**config.mk**
```make
export PLATFORM = asap7
export DESIGN_NAME = shift_register_univ_cnt
export DESIGN_NICKNAME = d
export VERILOG_FILES = /design/src/rtl/shift_register_univ_cnt.sv
export SDC_FILE = /design/constraint.sdc
export NUM_CORES = 1
export LEC_CHECK = 0
export CORE_AREA = 1 1 7 7.2
export CORNER = TC
export DETAILED_ROUTE_END_ITERATION = 8
export DIE_AREA = 0 0 8 8.2
export DONT_BUFFER_PORTS = 1
export PLACE_DENSITY = 0.73
export RECOVER_POWER = 50
export SYNTH_ARGS = -nofsm -noshare
export SYNTH_HDL_FRONTEND = slang
export SYNTH_SLANG_ARGS = --single-unit
```
**constraint.sdc**
```tcl
# times in ps, capacitances in fF
create_clock -name CLK -period 850 [get_ports CLK]
set_clock_uncertainty 20 [all_clocks]
set_input_delay 85 -clock CLK [delete_from_list [all_inputs] [get_ports CLK]]
set_output_delay 85 -clock CLK [all_outputs]
set_load 2 [all_outputs]
```
**src/rtl/shift_register_univ_cnt.sv**
```systemverilog
// shift_register_univ_cnt: WIDTH-bit universal shift register with counted-shift command sequencing
// Ports:
//   CLK                rising-edge clock
//   Clear              synchronous active-high reset, highest priority
//   mode[2:0]          per-step action select (hold/shr/shl/load/ror/rol/asr/hold)
//   start              command strobe, sampled only in IDLE
//   count[CNT_W-1:0]   number of steps for a counted command
//   I_par[WIDTH-1:0]   parallel load data
//   MSB_in, LSB_in     serial inputs for shift right / shift left
//   A_par[WIDTH-1:0]   register contents
//   MSB_out, LSB_out   A_par[WIDTH-1], A_par[0]
//   busy               high while a counted command runs
//   done               one-cycle completion pulse (accepted or rejected command)
module shift_register_univ_cnt #(
    parameter int WIDTH = 8,
    parameter int CNT_W = 4
) (
    input  logic             CLK,
    input  logic             Clear,
    input  logic [2:0]       mode,
    input  logic             start,
    input  logic [CNT_W-1:0] count,
    input  logic [WIDTH-1:0] I_par,
    input  logic             MSB_in,
    input  logic             LSB_in,
    output logic [WIDTH-1:0] A_par,
    output logic             MSB_out,
    output logic             LSB_out,
    output logic             busy,
    output logic             done
);
    typedef enum logic {IDLE, RUN} state_t;

    state_t           state, state_n;
    logic [WIDTH-1:0] a_n, step;
    logic [CNT_W-1:0] remaining, rem_n;
    logic [2:0]       op_mode, op_n, act;
    logic             done_n, is_shift;

    // In RUN the latched op_mode drives the datapath; live mode is ignored.
    assign act = (state == RUN) ? op_mode : mode;
    assign is_shift = mode inside {3'b001, 3'b010, 3'b100, 3'b101, 3'b110};

    always_comb begin
        step = A_par;
        case (act)
            3'b001:  step = {MSB_in, A_par[WIDTH-1:1]};
            3'b010:  step = {A_par[WIDTH-2:0], LSB_in};
            3'b011:  step = I_par;
            3'b100:  step = {A_par[0], A_par[WIDTH-1:1]};
            3'b101:  step = {A_par[WIDTH-2:0], A_par[WIDTH-1]};
            3'b110:  step = {A_par[WIDTH-1], A_par[WIDTH-1:1]};
            default: step = A_par;
        endcase
    end

    always_comb begin
        state_n = state;
        a_n     = A_par;
        rem_n   = remaining;
        op_n    = op_mode;
        done_n  = 1'b0;
        if (state == RUN) begin
            a_n   = step;
            rem_n = remaining - CNT_W'(1);
            if (remaining == CNT_W'(1)) begin
                state_n = IDLE;
                done_n  = 1'b1;
            end
        end else if (start) begin
            // A start holds A_par; invalid commands complete immediately.
            if (is_shift && count != '0) begin
                op_n    = mode;
                rem_n   = count;
                state_n = RUN;
            end else begin
                done_n = 1'b1;
            end
        end else begin
            a_n = step;
        end
    end

    always_ff @(posedge CLK) begin
        if (Clear) begin
            state     <= IDLE;
            A_par     <= '0;
            remaining <= '0;
            op_mode   <= 3'b000;
            done      <= 1'b0;
        end else begin
            state     <= state_n;
            A_par     <= a_n;
            remaining <= rem_n;
            op_mode   <= op_n;
            done      <= done_n;
        end
    end

    assign busy    = (state == RUN);
    assign MSB_out = A_par[WIDTH-1];
    assign LSB_out = A_par[0];
endmodule

```
==> out/results.tsv, run 1 <==
metric	value	unit
synth_seq_cells	17	
hold_class	input pin to flop	
slew_headroom	0.604	
fin_nets	158	
critPathMaxFanout	11	
grt_max_degree	13	
pin_count	32	
core_area	35.3	µm²
r2r_cells	6	
setup_slack	448	ps
worst_pin_slew	127	ps
powerDensity	4440	nW/µm²
htree_levels	1	
wl_m3	151	µm
grt_pass1_vias	1120	
finalMaxSlewViolations	0	
cp.required	873	ps
r2r-start	busy	
start_util	0.489	
die_area	65.6	µm²
layout-drive-gt1-share	0.292	
critPathMaxStageDelay	100	ps
period_minus_slack	402	ps
antennaDiodeCount	0	
cts.clk_slew.worst_paths	35	ps
drt-total-wl	322	µm
die_w	8	µm
top_usage_layer	M2	
ctsResizeCount	0	
ys_types	31	
grtUsagem4	0.0264	
drc	0	
first_pass_iters	2	
max_freq	2490	MHz
die_h	8.20	µm
avgSynthCellArea	0.124	µm²
reg2reg_slack	448	ps
use_m2	0.122	
fillCellCount	200	
vias_per_cell	6.91	
cts_num_sinks	17	
multi_input_area	10.4	µm²
synth-seq-area-share	0.287	
area_growth	7.44	%
vdd.ir_drop.worst	0.00148	V
crit_path_end_kind	flop	
grt_pass1_wl	511	µm
netlist_area	17.2	µm²
ys_async_sr_fraction	0	
gr-usage-m3	0.116	
max-cap-violations	0	
grt_overflow	0	
yosys_warnings	1	
clk-insertion-delay-late	46	ps
arrival	425	ps
rsz0062_at_grt	false	
via_count	1250	
portBuffers	0	
hold_depth	1	
finalCritPeriodShare	0.473	
post-place-ws	509	ps
setup_viol	0	
postCtsSetupRepairBufs	0	
cts_buffers	3	
wire_per_inst	1.78	µm
cts.path.max_buffers	2	
drt_iter0_drc	29	
ant_nets	0	
r2r-end	A_par[0]	
status	completed	
gp_congestion	0.487	
leakage	0.0134	µW
cp-start-kind	flop	
m4WireLength	34	µm
min_to	done	
synth_nets	159	
tns	0	ps
m2_length	113	µm
layout.area.seq	4.96	µm²
root_buffer	BUFx2	
hold_buffers	0	
synthFlopType	DFFHQNx1	
rows	22	
hpwl	257	µm
grtUsageTotal	0.0603	
finalHoldViolations	0	
synthCells	139	
hold_path.startpoint	Clear	
crit_chain	INVx1, NAND2x2, AOI22x1, AO222x2, AO221x1, OA211x2	
cts_tree	done	
cpMaxStageDelayCell	DFFHQNx1	
critPathKind	flop to flop	
power by group:
group,switching (µW),leakage [µW],internal [µW]
Combinational,14.3,0.00867,12.5
Clock,8.24,0.000921,15.3
Sequential,3.70,0.00383,28.1
layer usage:
metal / up-vias / share of wire
M7: - / 0
M6: 0 / 0
M5: 0 / 0.071
M4: 23 / 0.11
M3: 87 / 0.47
M2: 651 / 0.35
M1: 489 / -
cell usage in the layout, fill, tap and decap left out, types with 3 or more instances in the layout:
cell / instances
DFFHQNx1: 17
INVx1: 28
AO21x1: 10
NAND2x1: 10
NOR2x1: 4
OA222x2: 9
AND2x2: 7
AND3x1: 3
NAND2x2: 6
OA211x2: 6
BUFx2: 3
AOI21x1: 9
area by class of cell:
type	count	area share
multi-input combinational	88	0.562
tap	44	0.0692
clock buffer	4	0.0354
inverter	28	0.0661
sequential	17	0.268
cells in the mapped netlist (2+ instances only):
master / instances / area share
INVx1: 27 / 0.068
DFFHQNx1: 17 / 0.29
AO21x1: 10 / 0.051
NAND2x1: 10 / 0.051
AOI21x1: 9 / 0.061
OA222x2: 9 / 0.091
AND2x2: 7 / 0.036
NAND2x2: 6 / 0.051
OA211x2: 6 / 0.041
BUFx2: 4 / 0.017
NOR2x1: 4 / 0.020
AND3x1: 3 / 0.015
AND4x1: 2 / 0.012
AO221x1: 2 / 0.017
AOI211x1: 2 / 0.020
AOI22x1: 2 / 0.017
BUFx6f: 2 / 0.017
OA21x2: 2 / 0.012
OR3x1: 2 / 0.010
XNOR2x2: 2 / 0.019
registers in the layout, indices dropped and copies added, names as in the netlist:
signal,cells
op_mode,3
A_par,8
remaining,4
done,1
busy,1
through the flow:
stage / instance area (µm²) / cells / utilization / power [µW] / hold slack [ps]
2_1_floorplan: 17.2 / 139 / - / 59.1 / 47.9
3_3_place_gp: 17.9 / 177 / 0.509 / 59.6 / 50.4
3_5_place_dp: 17.9 / 177 / 0.509 / 59.9 / 51.0
4_1_cts: 18.6 / 181 / 0.527 / 82.9 / 4.25
5_1_grt: 18.5 / 181 / 0.525 / 84.7 / 2.61
6_report: 18.5 / 181 / 0.525 / 82.3 / 6.02
logic make-up (layout without fill, tap and decap cells):
family | after synthesis | count (layout) | share of synthesized area
flops | 17 | 17 | 0.287
simple gates | 39 | 39 | 0.233
xor+xnor | 3 | 3 | 0.0279
compound gates | 46 | 46 | 0.342
buf+inv | 34 | 32 | 0.109
worst max path at each step:
stage | start | to | cells after the start | slack, ps
5_1_grt | busy | A_par[0] | 6 | 435
3_5_place_dp | busy | A_par[0] | 6 | 509
4_1_cts | busy | A_par[0] | 6 | 502
3_3_place_gp | busy | A_par[0] | 6 | 512
2_1_floorplan | count[3] | remaining[3] | 7 | 552
6_report | busy | A_par[0] | 6 | 448
critical path: cells and delay by family (launching register included):
kind | cells | cell delay (ps)
DFF | 1 | 100
AOI/OAI and AO/OA | 4 | 150
buffers and inverters | 1 | 79
and+or+nand+nor | 1 | 45
Power figures use the tool's default switching activity.
==> run 2, diff against run 1 <==
PLACE_DENSITY = 0.76   (was 0.73)
clock period = 340 ps   (was 850 ps; I/O delays follow)
==> out/results.tsv, run 2 (synthesis results as in run 1) <==
metric	value	unit	change
rows	22		unchanged
layout-drive-gt1-share	0.411		was 0.292
critical_path_depth	7		was 6
wire_per_inst	1.57	µm	was 1.78 µm
first_pass_iters	2		unchanged
via_count	1318		was 1250
critPathMaxStageDelay	84	ps	was 100 ps
ctsResizeCount	0		unchanged
cp.required	364	ps	was 873 ps
vias_per_cell	6.37		was 6.91
r2r-end	A_par[7]		was A_par[0]
finalMaxSlewViolations	0		unchanged
period_minus_slack	319	ps	was 402 ps
grt_overflow	0		unchanged
root_buffer	BUFx2		unchanged
gp_congestion	0.494		was 0.487
reg_top3	A_par: 8 flops, remaining: 4 flops, op_mode: 3 flops		unchanged
portBuffers	0		unchanged
slew_headroom	0.682		was 0.604
leakage	0.0150	µW	was 0.0134 µW
powerDensity	9210	nW/µm²	was 4440 nW/µm²
htree_levels	1		unchanged
regMostFlops	A_par		unchanged
crit_buf_inv	2		was 1
drc	0		unchanged
endpoint	A_par[7]		was A_par[0]
critPathMaxFanout	8		was 11
drt_iter0_drc	71		was 29
worst_pin_slew	102	ps	was 127 ps
vdd.ir_drop.worst	0.00235	V	was 0.00148 V
crit_path_end_kind	flop		unchanged
finalHoldViolations	0		unchanged
rsz0062_at_grt	false		unchanged
hpwl	252	µm	was 257 µm
cp_top_family	compound AO/OA/AOI/OAI gates		unchanged
r2r_cells	7		was 6
cp-start-kind	flop		unchanged
cts_buffers	3		unchanged
grt_pass1_wl	562	µm	was 511 µm
antennaDiodeCount	0		unchanged
crit_chain	BUFx3, NAND2x2, OA211x2, AOI22x1, OA222x2, AOI21x1, BUFx2		was INVx1, NAND2x2, AOI22x1, AO222x2, AO221x1, OA211x2
setup_viol	0		unchanged
grt_max_degree	13		unchanged
area_growth	16.8	%	was 7.44%
cpMaxStageDelayCell	DFFHQNx1		unchanged
final_cell_mix	29 x BUFx2, 27 x INVx1, 17 x DFFHQNx1		was 28 x INVx1, 17 x DFFHQNx1, 10 x NAND2x1, 10 x AO21x1
final_common_cell	BUFx2		was INVx1
fin_nets	184		was 158
cts.clk_slew.worst_paths	30	ps	was 35 ps
arrival	343	ps	was 425 ps
ant_nets	0		unchanged
fillCellCount	174		was 200
grt_pass1_vias	1352		was 1120
die_area	65.6	µm²	unchanged
cts_tree	done		unchanged
reg2reg_slack	21	ps	was 448 ps
die_w	8	µm	unchanged
clk-insertion-delay-late	45	ps	was 46 ps
m2_length	121	µm	was 113 µm
core_area	35.3	µm²	unchanged
r2r-start	busy		unchanged
drt-total-wl	325	µm	was 322 µm
hold_class	input pin to flop		unchanged
largest_reg_flops	8		unchanged
cts_num_sinks	17		unchanged
critPathKind	flop to flop		unchanged
cts.path.max_buffers	2		unchanged
layout.area.seq	4.96	µm²	unchanged
wl_m3	155	µm	was 151 µm
start_util	0.489		unchanged
final_cells	207		was 181
startpoint	busy		unchanged
fin_hold_ws	4.45	ps	was 6.02 ps
dp_cells	178		was 177
grtUsageTotal	0.0650		was 0.0603
max-cap-violations	0		unchanged
max_freq	3140	MHz	was 2490 MHz
die_h	8.20	µm	unchanged
pin_count	32		unchanged
m4WireLength	27	µm	was 34 µm
finalCritPeriodShare	0.938		was 0.473
multi_input_area	10.4	µm²	unchanged
status	completed		unchanged
tns	0	ps	unchanged
-- run 2: area by class of cell --
class,instances,share of cell area
multi-input cells,88,0.517
flip-flops and latches,17,0.246
repair buffers,26,0.0948
inverters,28,0.0644
well taps,44,0.0637
clock buffers,4,0.0145
-- run 2: per-stage QoR --
stage | util | power, µW | instance area [µm²] | worst slack (ps)
floorplan | - | 148 | 17.2 | 50.7
global placement | 0.511 | 149 | 18.0 | 37.8
detailed placement | 0.511 | 150 | 18.0 | 32.7
CTS | 0.571 | 187 | 20.1 | 20.8
global route | 0.571 | 193 | 20.1 | 7.72
finish | 0.571 | 185 | 20.1 | 21.2
-- run 2: how the worst min path moves through the flow --
stage | start | end | slack (ps) | cells past startpoint
3_5_place_dp | Clear | done | 11 | 1
3_3_place_gp | Clear | done | 11 | 1
4_1_cts | I_par[6] | A_par[6] | 4 | 4
6_report | I_par[6] | A_par[6] | 4 | 4
2_1_floorplan | Clear | A_par[1] | 23 | 2
5_1_grt | I_par[4] | A_par[4] | 3 | 4
-- run 2: power breakdown --
group / switching (µW) / internal (µW) / total (µW) / leakage (µW)
registers: 8.70 / 70.4 / 79.1 / 0.00383
logic: 39.1 / 36.8 / 76.0 / 0.0109
clock network: 18.4 / 12.0 / 30.5 / 0.000273
-- run 2: timing repair --
item / CTS / global route
hold buffers: 25 / 0
setup buffers: 0 / 0
endpoints found under the hold margin: 16 / 0
-- run 2: layer usage --
layer | part of all wire | vias to the layer above | GRT usage
M1 | - | 541 | -
M2 | 0.37 | 674 | 0.136
M3 | 0.48 | 78 | 0.130
M4 | 0.083 | 25 | 0.0197
M5 | 0.068 | 0 | 0.0324
M6 | 0 | 0 | 0
M7 | 0 | - | 0
-- run 2: tightest hold or removal path: stages --
cell	delay, ps
BUFx2	15
INVx1	6
OA222x2	23
AOI21x1	9
==> run 3, diff against run 2 <==
CTS_BUF_LIST = BUFx4_ASAP7_75t_R BUFx8_ASAP7_75t_R   (was default)
==> out/results.tsv, run 3 (synthesis results as in run 1) <==
metric	value	unit	change
ant_nets	0		unchanged
drc	0		unchanged
rows	22		unchanged
reg2reg_slack	21	ps	about the same
final_cells	209		was 207
cts.path.max_buffers	2		unchanged
portBuffers	0		unchanged
area_growth	18.3	%	was 16.8%
cts_num_sinks	17		unchanged
grt_pass1_vias	1350		was 1352
final_cell_mix	27 x INVx1, 27 x BUFx2, 17 x DFFHQNx1		was 29 x BUFx2, 27 x INVx1, 17 x DFFHQNx1
hpwl	252	µm	unchanged
r2r-start	busy		unchanged
fin_nets	186		was 184
start_util	0.489		unchanged
cts_buffers	3		unchanged
vias_per_cell	6.41		was 6.37
postCtsSetupRepairBufs	0		unchanged
reg_top3	A_par: 8 flops, remaining: 4 flops, op_mode: 3 flops		unchanged
period_minus_slack	319	ps	about the same
max_freq	3130	MHz	was 3140 MHz
ctsResizeCount	0		unchanged
rsz0062_at_grt	false		unchanged
drt_iter0_drc	62		was 71
crit_path_end_kind	flop		unchanged
dpl_cell_area	18.0	µm²	unchanged
core_area	35.3	µm²	unchanged
largest_reg_flops	8		unchanged
drt-total-wl	330	µm	was 325 µm
grt_max_degree	13		unchanged
antennaDiodeCount	0		unchanged
grt_overflow	0		unchanged
critPathMaxFanout	8		unchanged
grtUsageTotal	0.0665		was 0.0650
leakage	0.0154	µW	was 0.0150 µW
worst_pin_slew	102	ps	about the same
finalHoldViolations	0		unchanged
cts.clk_slew.worst_paths	20	ps	was 30 ps
critPathKind	flop to flop		unchanged
r2r_cells	7		unchanged
endpoint	A_par[7]		unchanged
pin_count	32		unchanged
slew_headroom	0.681		was 0.682
powerDensity	9590	nW/µm²	was 9210 nW/µm²
max-cap-violations	0		unchanged
layout-drive-gt1-share	0.418		was 0.411
cp.required	369	ps	was 364 ps
final_area	20.4	µm²	was 20.1 µm²
via_count	1339		was 1318
r2r-end	A_par[7]		unchanged
hold_class	input pin to flop		unchanged
clk-insertion-delay-late	51	ps	was 45 ps
die_h	8.20	µm	unchanged
dp_cells	178		unchanged
wire_per_inst	1.58	µm	was 1.57 µm
startpoint	busy		unchanged
hold_buffers	27		was 25
finalCritPeriodShare	0.939		was 0.938
root_buffer	BUFx4		was BUFx2
fin_hold_ws	1.78	ps	was 4.45 ps
status	completed		unchanged
setup_viol	0		unchanged
gp_congestion	0.494		unchanged
cts_tree	done		unchanged
regMostFlops	A_par		unchanged
tns	0	ps	unchanged
die_w	8	µm	unchanged
htree_levels	1		unchanged
finalMaxSlewViolations	0		unchanged
cp-start-kind	flop		unchanged
vdd.ir_drop.worst	0.00252	V	was 0.00235 V
first_pass_iters	2		unchanged
die_area	65.6	µm²	unchanged
arrival	348	ps	was 343 ps
grt_pass1_wl	565	µm	was 562 µm
## run 3: final cells by class
cell class	instances	area [µm²]
multi-input combinational	88	10.4
clock buffer	4	0.408
timing repair buffer	28	2.06
tap	44	1.28
inverter	28	1.30
fill	169	14.9
sequential	17	4.96
## run 3: worst max-delay path, stage by stage (launching register included)
cell	delay, ps
DFFHQNx1	82
BUFx3	40
NAND2x2	17
OA211x2	47
AOI22x1	33
OA222x2	47
AOI21x1	11
BUFx2	19
## run 3: worst min-delay path by stage
stage	from	to	cells after the start
after floorplan	Clear	A_par[1]	2
after global placement	Clear	done	1
after detailed placement	Clear	done	1
after CTS	I_par[6]	A_par[6]	4
after global routing	I_par[4]	A_par[4]	4
final	I_par[6]	A_par[6]	4
## run 3: power by group
part / switching [µW] / total [µW] / internal, µW
clock network: 18.8 / 40.0 / 21.2
registers: 8.74 / 79.3 / 70.6
logic: 39.3 / 76.4 / 37.1
total: 66.9 / 196 / 129
## run 3: routing by layer
layer / wire length [µm] / GRT usage / part of all wire
M5: 23 / 0.0383 / 0.070
M6: 0 / 0 / 0
M4: 27 / 0.0215 / 0.082
M7: 0 / 0 / 0
M2: 123 / 0.136 / 0.37
M3: 157 / 0.130 / 0.48
## run 3: per-stage QoR
step           worst slack (ps)  total power [µW]   util
6_report                   20.8               196  0.579
2_1_floorplan              50.7               148      -
3_5_place_dp               32.7               150  0.511
5_1_grt                    8.55               202  0.579
4_1_cts                    21.9               196  0.579
3_3_place_gp               37.8               149  0.511
